**config.mk**
```make
export PLATFORM = asap7
export DESIGN_NAME = branch_predict_unit
export DESIGN_NICKNAME = d
export VERILOG_FILES = /design/src/rtl/bpu_pkg.sv /design/src/rtl/branch_predict_unit_sat_counter.sv /design/src/rtl/branch_predict_unit.sv
export SDC_FILE = /design/constraint.sdc
export NUM_CORES = 1
export LEC_CHECK = 0
export CAP_MARGIN = 20
export CORE_UTILIZATION = 40
export CORNER = BC
export DETAILED_ROUTE_END_ITERATION = 12
export DONT_BUFFER_PORTS = 1
export GPL_TIMING_DRIVEN = 0
export SYNTH_ARGS = -nofsm -noshare
export SYNTH_HDL_FRONTEND = slang
export SYNTH_HIERARCHICAL = 1
export SYNTH_MINIMUM_KEEP_SIZE = 0
export SYNTH_SLANG_ARGS = --single-unit
```
**constraint.sdc**
```tcl
# times in ps, capacitances in fF
create_clock -name clk -period 471 [get_ports clk]
set_clock_uncertainty 5 [all_clocks]
set_input_delay 70.65 -clock clk [delete_from_list [all_inputs] [get_ports clk]]
set_output_delay 70.65 -clock clk [all_outputs]
set_load 5 [all_outputs]
```
**src/rtl/bpu_pkg.sv**
```systemverilog
// Shared helpers for the branch predictor: index sizing and saturating-counter encodings.
package bpu_pkg;

    function automatic int clog2(input int n);
        int r;
        r = 0;
        for (int i = 0; i < 31; i++) begin
            if ((1 << i) < n) r = i + 1;
        end
        return r;
    endfunction

    // Weakly not-taken sits just below the MSB flip, weakly taken just above it.
    function automatic int ctr_wnt(input int w);
        return (1 << (w - 1)) - 1;
    endfunction

    function automatic int ctr_wt(input int w);
        return 1 << (w - 1);
    endfunction

    function automatic int ctr_max(input int w);
        return (1 << w) - 1;
    endfunction

endpackage

```
**src/rtl/branch_predict_unit_sat_counter.sv**
```systemverilog
// Saturating up/down counter with synchronous clear-to-reset-value and load.
// Clear beats load, load beats inc/dec; simultaneous inc and dec hold.
module sat_counter #(
    parameter int           W       = 2,
    parameter logic [W-1:0] RST_VAL = '0
) (
    input  logic         clk,
    input  logic         rst_n,
    input  logic         i_clr,
    input  logic         i_load,
    input  logic [W-1:0] i_load_val,
    input  logic         i_inc,
    input  logic         i_dec,
    output logic [W-1:0] o_q
);
    localparam logic [W-1:0] MAX = '1;

    logic [W-1:0] r_q;

    always_ff @(posedge clk or negedge rst_n) begin
        if (!rst_n) begin
            r_q <= RST_VAL;
        end else if (i_clr) begin
            r_q <= RST_VAL;
        end else if (i_load) begin
            r_q <= i_load_val;
        end else if (i_inc && !i_dec && r_q != MAX) begin
            r_q <= r_q + W'(1);
        end else if (i_dec && !i_inc && r_q != '0) begin
            r_q <= r_q - W'(1);
        end
    end

    assign o_q = r_q;

endmodule

```
**src/rtl/branch_predict_unit.sv**
```systemverilog
// Direct-mapped branch target table: zero-latency lookup for fetch, trained from ID.
// Reports mispredicts combinationally with the corrected PC and counts them (saturating).
module branch_predict_unit
    import bpu_pkg::*;
#(
    parameter int PC_W    = 16,
    parameter int ENTRIES = 16,
    parameter int CTR_W   = 2
) (
    input  logic            clk,
    input  logic            rst_n,
    input  logic            flush,
    input  logic [PC_W-1:0] lu_pc,
    output logic            pred_hit,
    output logic            pred_taken,
    output logic [PC_W-1:0] pred_target,
    input  logic            upd_valid,
    input  logic [PC_W-1:0] upd_pc,
    input  logic            upd_taken,
    input  logic [PC_W-1:0] upd_target,
    input  logic            upd_pred_taken,
    input  logic [PC_W-1:0] upd_pred_target,
    output logic            mispredict,
    output logic [PC_W-1:0] correct_pc,
    output logic [15:0]     mispredict_cnt
);
    localparam int IDX_W = clog2(ENTRIES);
    localparam int TAG_W = PC_W - IDX_W;
    localparam logic [CTR_W-1:0] C_WNT = CTR_W'(ctr_wnt(CTR_W));
    localparam logic [CTR_W-1:0] C_WT  = CTR_W'(ctr_wt(CTR_W));

    typedef struct packed {
        logic             valid;
        logic [TAG_W-1:0] tag;
        logic [PC_W-1:0]  target;
        logic [CTR_W-1:0] ctr;
    } entry_t;

    logic [ENTRIES-1:0] r_valid;
    logic [TAG_W-1:0]   r_tag    [ENTRIES];
    logic [PC_W-1:0]    r_target [ENTRIES];
    logic [CTR_W-1:0]   w_ctr    [ENTRIES];
    entry_t             w_tbl    [ENTRIES];

    logic [IDX_W-1:0] w_lu_idx;
    logic [IDX_W-1:0] w_upd_idx;
    logic [TAG_W-1:0] w_upd_tag;
    entry_t           w_lu_e;
    logic             w_upd_hit;
    logic             w_upd_en;

    always_comb begin
        for (int i = 0; i < ENTRIES; i++) begin
            w_tbl[i] = '{valid: r_valid[i], tag: r_tag[i], target: r_target[i], ctr: w_ctr[i]};
        end
    end

    // Lookup sees only registered state, so a same-cycle update is not bypassed.
    assign w_lu_idx    = lu_pc[IDX_W-1:0];
    assign w_lu_e      = w_tbl[w_lu_idx];
    assign pred_hit    = w_lu_e.valid && (w_lu_e.tag == lu_pc[PC_W-1:IDX_W]);
    assign pred_taken  = pred_hit && w_lu_e.ctr[CTR_W-1];
    assign pred_target = pred_taken ? w_lu_e.target : lu_pc + PC_W'(1);

    assign mispredict = upd_valid &&
                        ((upd_taken != upd_pred_taken) ||
                         (upd_taken && (upd_target != upd_pred_target)));
    assign correct_pc = upd_taken ? upd_target : upd_pc + PC_W'(1);

    assign w_upd_idx = upd_pc[IDX_W-1:0];
    assign w_upd_tag = upd_pc[PC_W-1:IDX_W];
    assign w_upd_hit = r_valid[w_upd_idx] && (r_tag[w_upd_idx] == w_upd_tag);
    assign w_upd_en  = upd_valid && !flush;

    always_ff @(posedge clk or negedge rst_n) begin
        if (!rst_n) begin
            r_valid <= '0;
            for (int i = 0; i < ENTRIES; i++) begin
                r_tag[i]    <= '0;
                r_target[i] <= '0;
            end
        end else if (flush) begin
            r_valid <= '0;
        end else if (w_upd_en && upd_taken) begin
            // Taken on a miss allocates over whatever aliased entry lives at this index.
            r_valid[w_upd_idx]  <= 1'b1;
            r_tag[w_upd_idx]    <= w_upd_tag;
            r_target[w_upd_idx] <= upd_target;
        end
    end

    for (genvar gi = 0; gi < ENTRIES; gi++) begin : g_ctr
        logic w_sel;
        assign w_sel = w_upd_en && (w_upd_idx == IDX_W'(gi));

        sat_counter #(
            .W       (CTR_W),
            .RST_VAL (C_WNT)
        ) u_ctr (
            .clk        (clk),
            .rst_n      (rst_n),
            .i_clr      (flush),
            .i_load     (w_sel && !w_upd_hit && upd_taken),
            .i_load_val (C_WT),
            .i_inc      (w_sel && w_upd_hit && upd_taken),
            .i_dec      (w_sel && w_upd_hit && !upd_taken),
            .o_q        (w_ctr[gi])
        );
    end

    // Mispredicts are counted even during flush; the counter ignores flush.
    sat_counter #(
        .W       (16),
        .RST_VAL (16'h0000)
    ) u_mis_cnt (
        .clk        (clk),
        .rst_n      (rst_n),
        .i_clr      (1'b0),
        .i_load     (1'b0),
        .i_load_val (16'h0000),
        .i_inc      (mispredict),
        .i_dec      (1'b0),
        .o_q        (mispredict_cnt)
    );

endmodule

```
# After elaboration in Yosys (flattened, before gate mapping)
# Cells that the tools add are included.
[word_totals]
ff_bits = 512
word_cells = 455
latch_bits = 0
ram_bits = 0
memories = 0
rom_bits = 0
[op_classes]
n_eq_ne = 36
magnitude_cmp = 5
shifts = 0
n_bitwise = 4
add_sub_neg = 35
div = 0
n_mul = 0
mux = 84
reduce_logical = 241
[op_table]
columns = ["operator", "count"]
rows = [
  ["bitwise mux 256 bit", 1],
  ["bitwise mux 192 bit", 1],
  ["logical AND 1 bit", 170],
  ["two-way mux 2 bit", 64],
  ["binary-select mux 31 bit (select 4 bit)", 1],
  ["two-way mux 16 bit", 5],
  ["demux 16 bit (select 4 bit)", 1],
  ["nonzero test 4 bit", 16],
  ["two-way mux 31 bit", 2],
  ["adder 16 x 1 -> 16 bit, second input constant", 3],
  ["binary-select mux 12 bit (select 4 bit)", 1],
  ["demux 12 bit (select 4 bit)", 1],
  ["two-way mux 12 bit", 3],
  ["logical NOT 1 bit", 35],
  ["nonzero test 2 bit", 17],
  ["adder 2 x 1 -> 2 bit, second input constant", 16],
  ["== test 4 bit, second input constant", 8],
  ["inequality test 2 bit, second input constant", 16],
  ["subtractor 2 x 1 -> 2 bit, second input constant", 16],
  ["== test 12 bit", 2],
  ["== test 4 x 3 -> 1 bit, second input constant", 4],
  ["inequality test 16 bit", 1],
  ["inequality test 16 bit, second input constant", 1],
  ["OR 16 bit", 1],
  ["15 further kinds", 19],
]

# Longest topological paths before layout
# Gate-level depths: netlist (run 1).
[logic_depth]
ltp_word = 15
depth_mapped = 22
mapped_depth_nobuf = 19

# By module
# The synthesis (run 1) kept the hierarchy.
[modules_own_cells]
columns = ["mod", "cells_per_inst", "n_inst", "area_per_inst_um2", "seq_area_each_um2"]
rows = [
  ["branch_predict_unit", 3212, 1, 420.881, 175.893],
  ["sat_counter at g_ctr[0].u_ctr ...", 29, 16, 3.426, 0.758],
  ["sat_counter at u_mis_cnt", 220, 1, 27.075, 6.065],
]

# Worst setup path after synthesis (run 1)
# No wires, ideal clock.
[synth_timing]
path_type = "input -> register"
start = "in upd_target[11]"
end = "reg u_mis_cnt.r_q[12] (netlist: u_mis_cnt/o_q[12])"
stages = 21
path_buffers = 3
required_time_ps = 451.2
setup_slack_ps = -1.6
t_arrival_ps = 452.7
setup_ps = 14.8
path_cell_list = "BUFx2 > INVx1 > AO22x1 > AO221x1 > NOR2x1 > AND5x1 > NAND2x1 > OA211x2 > BUFx2 > AND2x2 > OA21x2 > INVx2 > BUFx4f > FAx1 > AND2x2 > AO21x1 > AO222x2 > OA31x2 > AOI21x1 > OA211x2 > AO221x1"
[synth_between]
elab_chain_cells = 5
[synth_lines]
columns = ["item", "line", "rtl"]
rows = [
  ["from (decl)", "branch_predict_unit.sv:20", "input logic [PC_W-1:0] upd_target,"],
  ["inequality test 16 bit", "branch_predict_unit.sv:67", "(upd_taken && (upd_target != upd_pred_target)));"],
  ["logical AND 1 bit", "branch_predict_unit.sv:67", ""],
  ["logical OR 1 bit", "branch_predict_unit.sv:66", "((upd_taken != upd_pred_taken) ||"],
  ["logical AND 1 bit", "branch_predict_unit.sv:65", "assign mispredict = upd_valid &&"],
  ["named net mispredict", "branch_predict_unit.sv:23", "output logic mispredict,"],
  ["logical AND 1 bit", "branch_predict_unit_sat_counter.sv:27", "end else if (i_inc && !i_dec && r_q != MAX) begin"],
  ["to (signal assigned)", "branch_predict_unit_sat_counter.sv:26", "r_q <= i_load_val;"],
  ["to (signal assigned)", "branch_predict_unit_sat_counter.sv:28", "r_q <= r_q + W'(1);"],
  ["to (signal assigned)", "branch_predict_unit_sat_counter.sv:30", "r_q <= r_q - W'(1);"],
  ["to (decl)", "branch_predict_unit_sat_counter.sv:18", "logic [W-1:0] r_q;"],
]
# The timed path passes the listed nets, and every way through them passes these cells.
# A chain may end at the register's enable or synchronous reset.

# Worst setup path in the final report (run 1)
[layout_timing]
start = "in lu_pc[2]"
end = "out pred_target[12]"
[layout_between]
elab_chain_cells = 8
[layout_lines]
columns = ["item", "line", "rtl"]
rows = [
  ["from (decl)", "branch_predict_unit.sv:13", "input logic [PC_W-1:0] lu_pc,"],
  ["inverter 4 -> 5 bit (implied by the code)", "branch_predict_unit.sv:60", "assign w_lu_e = w_tbl[w_lu_idx];"],
  ["binary-select mux 31 bit (select 4 bit)", "branch_predict_unit.sv:60", ""],
  ["two-way mux 31 bit (implied by the code) (2 in a row)", "branch_predict_unit.sv:60", ""],
  ["== test 12 bit", "branch_predict_unit.sv:61", "assign pred_hit = w_lu_e.valid && (w_lu_e.tag == lu_pc[PC_W-1:IDX_W]);"],
  ["logical AND 1 bit", "branch_predict_unit.sv:61", ""],
  ["logical AND 1 bit", "branch_predict_unit.sv:62", "assign pred_taken = pred_hit && w_lu_e.ctr[CTR_W-1];"],
  ["two-way mux 16 bit *", "branch_predict_unit.sv:63", "assign pred_target = pred_taken ? w_lu_e.target : lu_pc + PC_W'(1);"],
  ["to (decl)", "branch_predict_unit.sv:16", "output logic [PC_W-1:0] pred_target,"],
]
# Every way passes the cells marked *; elsewhere a longest branch is shown, timed or not. The select of a mux whose other input is x is not followed.

==> impl_results.rst, run 1 <==
.. list-table::
   :header-rows: 1

   * - Metric
     - Value
   * - Status
     - complete, but fails checks
   * - Violations in the final reports
     - setup timing
   * - Gate Count Post-Synth
     - 3896
   * - Setup TNS
     - -56.6 ps
   * - DRC errors left
     - 0
   * - TritonCTS Buffers
     - 30
   * - Mean instance size in the synthesized netlist
     - between 0.1 and 0.15 µm²
   * - Critical path required time
     - 395 ps
   * - Top-count cell post-synth
     - AO21x1_ASAP7_75t_R
   * - Filler instances
     - 6599
   * - Synth unique cells
     - 53
   * - Total count of max-transition violations in the final report
     - 0
   * - Vias
     - 42400
   * - Min-Delay Startpoint
     - flush
   * - Core area
     - roughly 1300 µm²
   * - Leakage power
     - 310 nW
   * - Maximum count of clock buffers along a single path
     - 3
   * - Global-route usage over all layers
     - ~15%
   * - PwrDens
     - roughly 8200 nW/µm²
   * - Detail Route Antenna Nets
     - 0
   * - Endpoint of the worst hold-timing path
     - g_ctr[13].u_ctr/o_q[0]
   * - Die boundary width
     - roughly 37 µm
   * - Unrepaired setup endpoints after global routing
     - yes
   * - Sequential-to-total area share from yosys stat
     - 38.6%
   * - Worst-path cell chain
     - BUFx3 -> INVx2 -> BUFx2 -> OA211x2 -> OA33x2 -> AND3x1 -> NOR2x1 -> OAI21x1 -> OR4x2 -> BUFx6f -> OR5x1 -> OA21x2
   * - Worst R2R End
     - g_ctr[0].u_ctr/o_q[0]
   * - Area Growth Syn to Fin
     - 10.5%
   * - Final Hold Fails
     - 0
   * - Site Rows
     - 131
   * - Number of top-level design ports
     - 121
   * - Post-route worst setup slack
     - -13.4 ps
   * - Iteration-0 DRC Markers
     - about 1200
   * - Post-route clock period utilization
     - 103%
   * - First-pass GRT wire length
     - 25100 µm
   * - Arrival time of data at the critical path endpoint
     - 409 ps
   * - Total Die Area
     - approximately 1400 µm²
   * - TritonCTS clock tree
     - built
   * - Top Family by Delay on Critical Path
     - simple AND/OR/NAND/NOR gates
   * - Die H
     - 37.5 µm
   * - Initial DRT Pass Iterations
     - 4
   * - Time the worst path needs with I/O delays and setup
     - 484 ps
   * - Remaining global-route overflow
     - 0
   * - FF-to-FF setup slack
     - 59 ps
   * - Flop and latch count out of synthesis
     - 512
   * - Cell type with the highest aggregate area in the netlist
     - DFFASRHQNx1_ASAP7_75t_R
   * - Fraction of post-synthesis cell area in the top cell type by area
     - between 30% and 40%
   * - Clock root cell
     - BUFx8_ASAP7_75t_R
   * - Cells on Worst Hold Path
     - 2
   * - Final routed wirelength across all metal layers
     - 18700 µm
   * - Type of element capturing the critical path
     - primary output
   * - Worst-case headroom to the max-slew limit
     - 9.02%
   * - Filler-free cell count of the finished design
     - 4869
   * - WL per Instance
     - just under 4 µm
   * - Clk slew on worst S/H paths
     - ~14 ps
   * - Ranking of synthesized cells by instance count
     - AO21x1_ASAP7_75t_R (594), DFFASRHQNx1_ASAP7_75t_R (512), INVx1_ASAP7_75t_R (363), NAND2x1_ASAP7_75t_R (356), OA211x2_ASAP7_75t_R (316)
   * - Maximum vdd ir drop
     - 0.00525 V
   * - Final count of negative-setup-slack endpoints
     - 9
   * - Instance count after placement with tap cells included
     - about 4800
   * - Via-per-instance ratio
     - between 8 and 9
   * - Clock sink count
     - 512
   * - Worst Tran Pin Value
     - around 290 ps
   * - Maximum level of the CTS H-tree
     - 1
   * - Antenna diode count
     - 0
   * - Area of the mapped netlist
     - 503 µm²
   * - Critical path launch point type
     - primary input
   * - Final #Nets
     - around 4600
   * - Yosys synthesis warning count
     - just under 50
   * - Number of cells traversed by the worst register-to-register path
     - 16
   * - Proportion of layout cells with a drive suffix above 1
     - 27.8%
   * - Worst reg2reg path startpoint
     - r_tag[98]
   * - Post-DP HPWL
     - 13600 µm
   * - Maximum cell stage delay along the critical path
     - roughly 44 ps
   * - Most used DFF post-synth
     - DFFASRHQNx1_ASAP7_75t_R
   * - Routability Congestion
     - 0.655
   * - Top fanout value on the critical path
     - 10
   * - Critical path buffers and inverters
     - 4
   * - Pin count of the biggest net entering global routing
     - roughly 170
   * - Post-layout instance area
     - 556 µm²
   * - F_max
     - 2060 MHz
   * - Count of input and output buffers
     - 0
   * - Effective utilization at floorplan
     - 40.1%
   * - Cells taking the most area after synthesis
     - DFFASRHQNx1_ASAP7_75t_R (39%), AO21x1_ASAP7_75t_R (10%), OA211x2_ASAP7_75t_R (7.3%)
   * - Number of max-capacitance violations reported
     - 0
   * - Post-DP Area
     - 538 µm²
   * - Asr flop ratio synth
     - 100%
   * - Hold crit path type
     - primary input to flip-flop
   * - Clock insertion delay at the later pin of the skew report
     - about 90 ps
   * - WS Path Type
     - primary input to primary output
   * - Via count of the first global-routing pass
     - 34400
   * - CP max stage cell
     - OR5x1_ASAP7_75t_R
[worst max path at each step]
stage / start / endpoint / slack [ps] / depth (start not counted)
detailed placement: upd_target[6] / u_mis_cnt/o_q[12] / -53 / 20
finish: lu_pc[2] / pred_target[12] / -13 / 12
global placement: upd_target[1] / u_mis_cnt/o_q[12] / -52 / 19
CTS: r_tag[96] / pred_target[10] / -9 / 10
global route: r_tag[58] / pred_target[11] / -10 / 10
floorplan: upd_target[11] / u_mis_cnt/o_q[12] / 3 / 21
[flip-flops by register name (all words and copies together), names as in the netlist]
register / flops
g_ctr.u_ctr/o_q: 32
r_valid: 16
r_tag: 192
r_target: 256
u_mis_cnt/o_q: 16
[power breakdown]
part / leakage (nW) / switching, mW / internal (mW)
clock network: 12.5 / 0.661 / 0.722
registers: 59.3 / 0.192 / 1.64
logic: 238 / 0.693 / 0.660
[kinds of logic after synthesis]
group           synth area share [%]
buf+inv                         9.10
simple gates                    25.2
fa+ha+maj                     0.0406
compound gates                  24.7
other cells                    0.165
flops                           38.6
xor+xnor                        2.22
[routing by layer]
| layer | wire, µm | GRT usage, % |
|---|---|---|
| M7 | 2 | 0 |
| M6 | 16 | 0 |
| M5 | 765 | 3.63 |
| M4 | 3030 | 7.12 |
| M3 | 8870 | 31.2 |
| M2 | 6040 | 33.7 |
[repair_timing]
item,4_1_cts,5_1_grt
hold buffers,5,0
setup buffers,14,12
pin swaps,4,15
endpoints found under the setup margin,11,11
gates cloned,0,2
endpoints found under the hold margin,88,0
[final cells by class]
| type | count | area, µm² | area share [%] |
|---|---|---|---|
| buffer | 361 | 29.8 | 5.37 |
| clock buffer | 43 | 11.6 | 2.08 |
| clock inverter | 12 | 2.07 | 0.373 |
| inverter | 368 | 16.2 | 2.92 |
| multi-input combinational | 2636 | 262 | 47.2 |
| sequential | 512 | 194 | 34.9 |
| tap | 328 | 9.56 | 1.72 |
| tie | 571 | 25.0 | 4.50 |
| timing repair buffer | 38 | 4.96 | 0.892 |
[metrics by stage]
step	hold slack, ps	utilization, %	total power [mW]	setup WS, ps
global route	6.04	44.3	4.66	-10.3
global placement	39.5	42.8	3.13	-51.5
finish	10.3	44.3	4.57	-13.4
detailed placement	39.6	42.9	3.16	-53.3
floorplan	37.2	-	2.93	2.50
CTS	0.216	44.2	4.53	-8.68
[cell usage in the layout, fill, tap and decap left out, types with 13 or more instances in the layout]
master	Yosys	final
AO21x1_ASAP7_75t_R	594	594
TIEHIx1_ASAP7_75t_R	18	528
DFFASRHQNx1_ASAP7_75t_R	512	512
INVx1_ASAP7_75t_R	363	363
NAND2x1_ASAP7_75t_R	356	356
OA211x2_ASAP7_75t_R	316	316
BUFx2_ASAP7_75t_R	294	297
NOR2x1_ASAP7_75t_R	285	285
AND3x1_ASAP7_75t_R	243	243
AND2x2_ASAP7_75t_R	163	162
OR3x1_ASAP7_75t_R	126	126
OA21x2_ASAP7_75t_R	113	113
BUFx3_ASAP7_75t_R	28	56
OAI21x1_ASAP7_75t_R	54	54
XNOR2x2_ASAP7_75t_R	48	48
TIELOx1_ASAP7_75t_R	1	43
OR2x2_ASAP7_75t_R	40	40
BUFx6f_ASAP7_75t_R	33	36
AND4x2_ASAP7_75t_R	32	32
BUFx16f_ASAP7_75t_R	0	28
AO32x1_ASAP7_75t_R	22	22
AND5x1_ASAP7_75t_R	21	21
AND4x1_ASAP7_75t_R	20	20
AOI211x1_ASAP7_75t_R	20	20
NAND3x1_ASAP7_75t_R	19	19
OR3x2_ASAP7_75t_R	17	17
AO211x2_ASAP7_75t_R	17	17
AOI21x1_ASAP7_75t_R	16	16
OR2x6_ASAP7_75t_R	16	16
XOR2x2_ASAP7_75t_R	15	15
AO22x1_ASAP7_75t_R	16	13
Power figures use the tool's default switching activity.
==> run 2: changes to the inputs <==
Settings changed: SKIP_CTS_REPAIR_TIMING set to 1.
==> run 2 against run 1 <==
  * The flow still finishes with violations (setup timing)
  * Critical path type unchanged
  * Global-route usage decreased by 0.11 points
  * Clock-buffer cell count unchanged
  * Sequential share of layout area about the same
  * Largest power group unchanged
  * Worst setup slack got worse by 3.7 ps
  * Utilization about the same
  * Final cell count decreased by 0.10%
  * Design area about the same
  * Sequential power about the same
  * Combinational power about the same
  * Wire length decreased by 0.48%
==> impl_results.rst, run 2 (synthesis gave the netlist of run 1 again) <==
.. list-table::
   :header-rows: 1

   * - Metric
     - Value
   * - Final core utilization
     - 44.3%
   * - Via-per-instance ratio
     - 8.71
   * - Maximum level of the CTS H-tree
     - 1
   * - Clock sink count
     - slightly above 500
   * - Instance count after placement with tap cells included
     - 4779
   * - Detail Route Antenna Nets
     - 0
   * - Proportion of layout cells with a drive suffix above 1
     - 27.7%
   * - Register with the highest flop count
     - r_target
   * - Global-route usage over all layers
     - roughly 15%
   * - Effective utilization at floorplan
     - 40.1%
   * - Initial DRT Pass Iterations
     - 4
   * - WS Path Type
     - primary input to primary output
   * - Critical path launch point type
     - primary input
   * - Commonest cells after routing, fill and taps aside
     - AO21x1_ASAP7_75t_R (594), TIEHIx1_ASAP7_75t_R (528), DFFASRHQNx1_ASAP7_75t_R (512), INVx1_ASAP7_75t_R (363), NAND2x1_ASAP7_75t_R (356)
   * - Filler instances
     - 6610
   * - TritonCTS Buffers
     - 30
   * - Most frequent standard cell in the layout excluding fill and tap cells
     - AO21x1_ASAP7_75t_R
   * - Final Hold Fails
     - 0
   * - Die boundary width
     - 37.5 µm
   * - Critical path buffers and inverters
     - 4
   * - TritonCTS clock tree
     - built
   * - Worst Tran Pin Value
     - about 310 ps
   * - Hold crit path type
     - primary input to flip-flop
   * - Total count of max-transition violations in the final report
     - 0
   * - Area Growth Syn to Fin
     - 10.4%
   * - Most used cell, CP
     - BUFx6f_ASAP7_75t_R
   * - Violations in the final reports
     - setup timing
   * - Vias
     - approximately 42000
   * - Clock root cell
     - BUFx8_ASAP7_75t_R
   * - Number of max-capacitance violations reported
     - 0
   * - Filler-free cell count of the finished design
     - between 4000 and 5000
   * - Top Family by Delay on Critical Path
     - simple AND/OR/NAND/NOR gates
   * - Time the worst path needs with I/O delays and setup
     - 488 ps
   * - Site Rows
     - 131
   * - Die H
     - 37.5 µm
   * - CP max stage cell
     - OR5x1_ASAP7_75t_R
   * - Clock insertion delay at the later pin of the skew report
     - 90 ps
   * - Total area of sequential cells
     - 194 µm²
   * - Count of input and output buffers
     - 0
   * - Remaining global-route overflow
     - 0
   * - Final routed wirelength across all metal layers
     - 18600 µm
   * - Clk slew on worst S/H paths
     - around 14 ps
   * - Type of element capturing the critical path
     - primary output
   * - Critical path required time
     - ~400 ps
   * - First-pass GRT wire length
     - 24900 µm
   * - Maximum cell stage delay along the critical path
     - between 40 and 50 ps
   * - Final #Nets
     - 4584
   * - Via count of the first global-routing pass
     - 34300
   * - Antenna diode count
     - 0
   * - Maximum vdd ir drop
     - 0.00525 V
   * - Status
     - complete, but fails checks
   * - Area occupied by multi-input gates
     - ~260 µm²
   * - Flip-flop count of the largest register after layout
     - 256
   * - WL per Instance
     - 3.83 µm
   * - Number of top-level design ports
     - 121
   * - F_max
     - 2050 MHz
   * - Leakage power
     - 311 nW
   * - FF-to-FF setup slack
     - 59 ps
   * - Top fanout value on the critical path
     - 10
   * - Length of routed M3 wiring
     - 8820 µm
   * - Unrepaired setup endpoints after global routing
     - yes
   * - Arrival time of data at the critical path endpoint
     - 412 ps
   * - Iteration-0 DRC Markers
     - between 1000 and 1500
   * - Worst-path cell chain
     - BUFx6f -> BUFx6f -> AND2x4 -> BUFx3 -> AO32x1 -> OR4x1 -> AO21x1 -> AO21x1 -> OR4x2 -> BUFx6f -> OR5x1 -> OA21x2
   * - Core area
     - 1250 µm²
   * - Total Die Area
     - roughly 1400 µm²
   * - Post-route worst setup slack
     - -17.1 ps
   * - Pin count of the biggest net entering global routing
     - 171
   * - Wire length on M4
     - slightly above 3000 µm
   * - Post-route clock period utilization
     - 104%
   * - Worst-case headroom to the max-slew limit
     - between 3 and 4%
   * - Post-DP HPWL
     - 13600 µm
   * - DRC errors left
     - 0
   * - Wire length the detailed router placed on M2
     - 5960 µm
   * - Maximum count of clock buffers along a single path
     - 3
   * - PwrDens
     - 8220 nW/µm²
   * - Final count of negative-setup-slack endpoints
     - 11
   * - Routability Congestion
     - 0.655
-- run 2: worst paths after layout --
| path | start | to | cells after the start |
|---|---|---|---|
| min in group asynchronous | rst_n | u_mis_cnt/o_q[3] | 2 |
| max | lu_pc[1] | pred_target[8] | 12 |
| max in group asynchronous | rst_n | r_target[71] | 3 |
| min reg2reg | r_valid[10] | r_valid[10] | 1 |
| min | flush | g_ctr[13].u_ctr/o_q[1] | 3 |
| max reg2reg | r_tag[99] | g_ctr[0].u_ctr/o_q[0] | 16 |
-- run 2: worst min-delay path, stage by stage --
cell                  delay, ps
NOR2x1_ASAP7_75t_R            9
NAND3x1_ASAP7_75t_R          11
AOI211x1_ASAP7_75t_R         13
-- run 2: area by class of cell --
type / instances / area share [%]
repair buffers: 33 / 0.874
plain buffers: 361 / 5.37
clock inverters: 12 / 0.373
flip-flops and latches: 512 / 35.0
well taps: 328 / 1.72
multi-input cells: 2636 / 47.2
inverters: 368 / 2.92
clock buffers: 43 / 2.08
tie cells: 571 / 4.50
-- run 2: per-stage QoR --
| step | setup TNS (ps) | area (µm²) | worst slack, ps | hold WS, ps | power [mW] |
|---|---|---|---|---|---|
| floorplan | 0 | 527 | 2.50 | 37.2 | 2.93 |
| global placement | -375 | 537 | -51.5 | 39.5 | 3.13 |
| detailed placement | -375 | 538 | -53.3 | 39.6 | 3.16 |
| CTS | -163 | 551 | -23.6 | -43.3 | 4.51 |
| global route | -91.5 | 555 | -15.4 | 1.55 | 4.65 |
| finish | -91.9 | 555 | -17.1 | 2.36 | 4.56 |
-- run 2: per-layer routing --
layer  part of all wire, %  GRT usage, %
M2                      32          33.5
M5                     4.0          3.73
M7                       0             0
M6                    0.16             0
M4                      17          7.02
M3                      47          30.8
-- run 2: report_power, final --
| group | switching, mW | internal [mW] |
|---|---|---|
| Clock | 0.663 | 0.722 |
| Sequential | 0.196 | 1.64 |
| Combinational | 0.686 | 0.655 |
==> run 3: changes to the inputs <==
Clock period 471 ps to 565 ps, I/O delays scaled along.
==> run 3 against run 2 <==
  * The run ends with slew limit unresolved
  * Global-route usage increased by 0.069 points
  * Worst setup slack improved by 62 ps
  * Power decreased by 17%
  * Via count decreased by 0.18%
  * Register-to-register slack improved by 110 ps
  * Die area unchanged
  * Sequential share of layout area increased by 0.23 points
  * Clock-buffer cell count increased by 1
  * Final cell count decreased by 0.51%
  * Combinational power decreased by 18%
  * Utilization decreased by 0.28 points
==> impl_results.rst, run 3 (synthesis gave the netlist of run 1 again) <==
.. list-table::
   :header-rows: 1

   * - Metric
     - Value
   * - Total count of max-transition violations in the final report
     - just under 90
   * - Flip-flop count of the largest register after layout
     - 256
   * - Antenna diode count
     - 0
   * - Setup TNS
     - 0 ps
   * - Top Family by Delay on Critical Path
     - simple AND/OR/NAND/NOR gates
   * - First-pass GRT wire length
     - 25000 µm
   * - DRC errors left
     - 0
   * - Filler-free cell count of the finished design
     - 4839
   * - Count of input and output buffers
     - 0
   * - Proportion of layout cells with a drive suffix above 1
     - a little over a quarter
   * - Hold crit path type
     - primary input to asynchronous set/reset pin
   * - Critical path buffers and inverters
     - 4
   * - Post-route worst setup slack
     - 44.8 ps
   * - Final #Nets
     - 4560
   * - Post-DP Area
     - 538 µm²
   * - Global-route usage over all layers
     - 15.4%
   * - Critical path required time
     - 475 ps
   * - Minimum hold slack
     - 3.16 ps
   * - Arrival time of data at the critical path endpoint
     - 430 ps
   * - Post-route clock period utilization
     - 92.1%
   * - Via count of the first global-routing pass
     - 33900
   * - Area Growth Syn to Fin
     - 9.74%
   * - Time the worst path needs with I/O delays and setup
     - ~520 ps
   * - Iteration-0 DRC Markers
     - 1419
   * - Die H
     - ~37 µm
   * - Type of element capturing the critical path
     - primary output
   * - Critical path launch point type
     - primary input
   * - CP max stage cell
     - OR5x1_ASAP7_75t_R
   * - Commonest cells after routing, fill and taps aside
     - AO21x1_ASAP7_75t_R (594), TIEHIx1_ASAP7_75t_R (528), DFFASRHQNx1_ASAP7_75t_R (512), INVx1_ASAP7_75t_R (363), NAND2x1_ASAP7_75t_R (356)
   * - Worst-case headroom to the max-slew limit
     - -48.9%
   * - Number of max-capacitance violations reported
     - 0
   * - Site Rows
     - between 100 and 150
   * - Post-DP HPWL
     - 13700 µm
   * - Top fanout value on the critical path
     - 10
   * - Unrepaired setup endpoints after global routing
     - no
   * - Instance count after placement with tap cells included
     - 4779
   * - Maximum count of clock buffers along a single path
     - 3
   * - Register with the highest flop count
     - r_target
   * - Worst-path cell chain
     - BUFx6f -> INVx3 -> AND2x2 -> BUFx2 -> OA211x2 -> OR4x1 -> AO21x1 -> AO21x1 -> OR4x1 -> BUFx2 -> OR5x1 -> OA21x2
   * - WS Path Type
     - primary input to primary output
   * - Pin count of the biggest net entering global routing
     - 167
   * - Number of top-level design ports
     - 121
   * - Final core utilization
     - ~44%
   * - Final Total Pwr
     - 3.77 mW
   * - Total Die Area
     - 1400 µm²
   * - TritonCTS Buffers
     - 30
   * - Initial DRT Pass Iterations
     - 8
   * - Clock sink count
     - 512
   * - TritonCTS clock tree
     - built
   * - Filler instances
     - 6633
   * - Final count of negative-setup-slack endpoints
     - 0
   * - Detail Route Antenna Nets
     - 0
   * - Core area
     - 1250 µm²
   * - Maximum level of the CTS H-tree
     - 1
   * - Post-layout instance area
     - 552 µm²
   * - WL per Instance
     - 3.88 µm
   * - Vias
     - 42300
   * - Worst Tran Pin Value
     - between 400 and 500 ps
   * - Clock insertion delay at the later pin of the skew report
     - around 84 ps
   * - Die boundary width
     - around 37 µm
   * - Final Hold Fails
     - 0
   * - Maximum vdd ir drop
     - 0.00500 V
   * - Place WS
     - roughly 24 ps
   * - Violations in the final reports
     - slew limit
   * - F_max
     - slightly below 2000 MHz
   * - FF-to-FF setup slack
     - 164 ps
   * - PwrDens
     - 6830 nW/µm²
   * - Maximum cell stage delay along the critical path
     - 43 ps
   * - Clk slew on worst S/H paths
     - 18 ps
   * - Leakage power
     - 306 nW
   * - Final routed wirelength across all metal layers
     - 18800 µm
   * - Via-per-instance ratio
     - 8.74
   * - Effective utilization at floorplan
     - 40.1%
   * - Status
     - complete, but fails checks
   * - Most frequent standard cell in the layout excluding fill and tap cells
     - AO21x1_ASAP7_75t_R
   * - Routability Congestion
     - 0.664
   * - Remaining global-route overflow
     - 0
   * - Clock root cell
     - BUFx8_ASAP7_75t_R
-- run 3: cell count changes in the layout (fill, tap and decap cells not counted), moves of 2 or more --
cell and delta:
AO22x1_ASAP7_75t_R +2, OR5x2_ASAP7_75t_R -2, BUFx12_ASAP7_75t_R -2, AO22x2_ASAP7_75t_R -2, INVx4_ASAP7_75t_R -2, BUFx3_ASAP7_75t_R -22, OR5x1_ASAP7_75t_R +2, BUFx2_ASAP7_75t_R +9
BUFx6f_ASAP7_75t_R -8
-- run 3: path summary, 6_finish.rpt --
kind	from	end	cells after the start
max	lu_pc[1]	pred_target[12]	12
min	rst_n	g_ctr[6].u_ctr/o_q[0]	0
max reg2reg	r_tag[164]	g_ctr[0].u_ctr/o_q[0]	15
min reg2reg	r_valid[10]	r_valid[10]	1
max in group asynchronous	rst_n	r_tag[127]	4
min in group clk	flush	g_ctr[13].u_ctr/o_q[1]	3
-- run 3: area by class of cell --
class	instances	area [µm²]	area share (%)
flip-flops and latches	512	194	35.2
repair buffers	9	2.36	0.428
inverters	368	16.2	2.94
tie cells	571	25.0	4.53
plain buffers	361	29.5	5.35
clock buffers	44	11.6	2.10
clock inverters	10	1.34	0.243
multi-input cells	2636	262	47.5
well taps	328	9.56	1.73
-- run 3: worst register-to-register path, stage by stage (launching register included) --
cell                     delay (ps)
DFFASRHQNx1_ASAP7_75t_R          56
NAND2x1_ASAP7_75t_R              10
OA211x2_ASAP7_75t_R              26
OR3x1_ASAP7_75t_R                22
AND3x1_ASAP7_75t_R               15
AO21x1_ASAP7_75t_R               18
XNOR2x2_ASAP7_75t_R              21
AND4x1_ASAP7_75t_R               24
AND4x1_ASAP7_75t_R               34
BUFx3_ASAP7_75t_R                28
BUFx4f_ASAP7_75t_R               24
AND2x2_ASAP7_75t_R               22
INVx1_ASAP7_75t_R                 9
OR3x2_ASAP7_75t_R                29
NAND3x1_ASAP7_75t_R              16
OA211x2_ASAP7_75t_R              23
-- run 3: power by group --
| group | total [mW] | switching, mW | internal (mW) |
|---|---|---|---|
| Combinational | 1.10 | 0.566 | 0.536 |
| Clock | 1.13 | 0.540 | 0.590 |
| Sequential | 1.54 | 0.167 | 1.37 |
| Total | 3.77 | 1.27 | 2.50 |
-- run 3: routing by layer --
layer	global-route usage, %	vias up	wire length (µm)
M7	0.293	-	52
M6	0.0573	14	18
M5	3.25	29	626
M4	6.44	394	2990
M3	31.0	4105	8920
M2	34.5	23900	6150
M1	-	13900	-
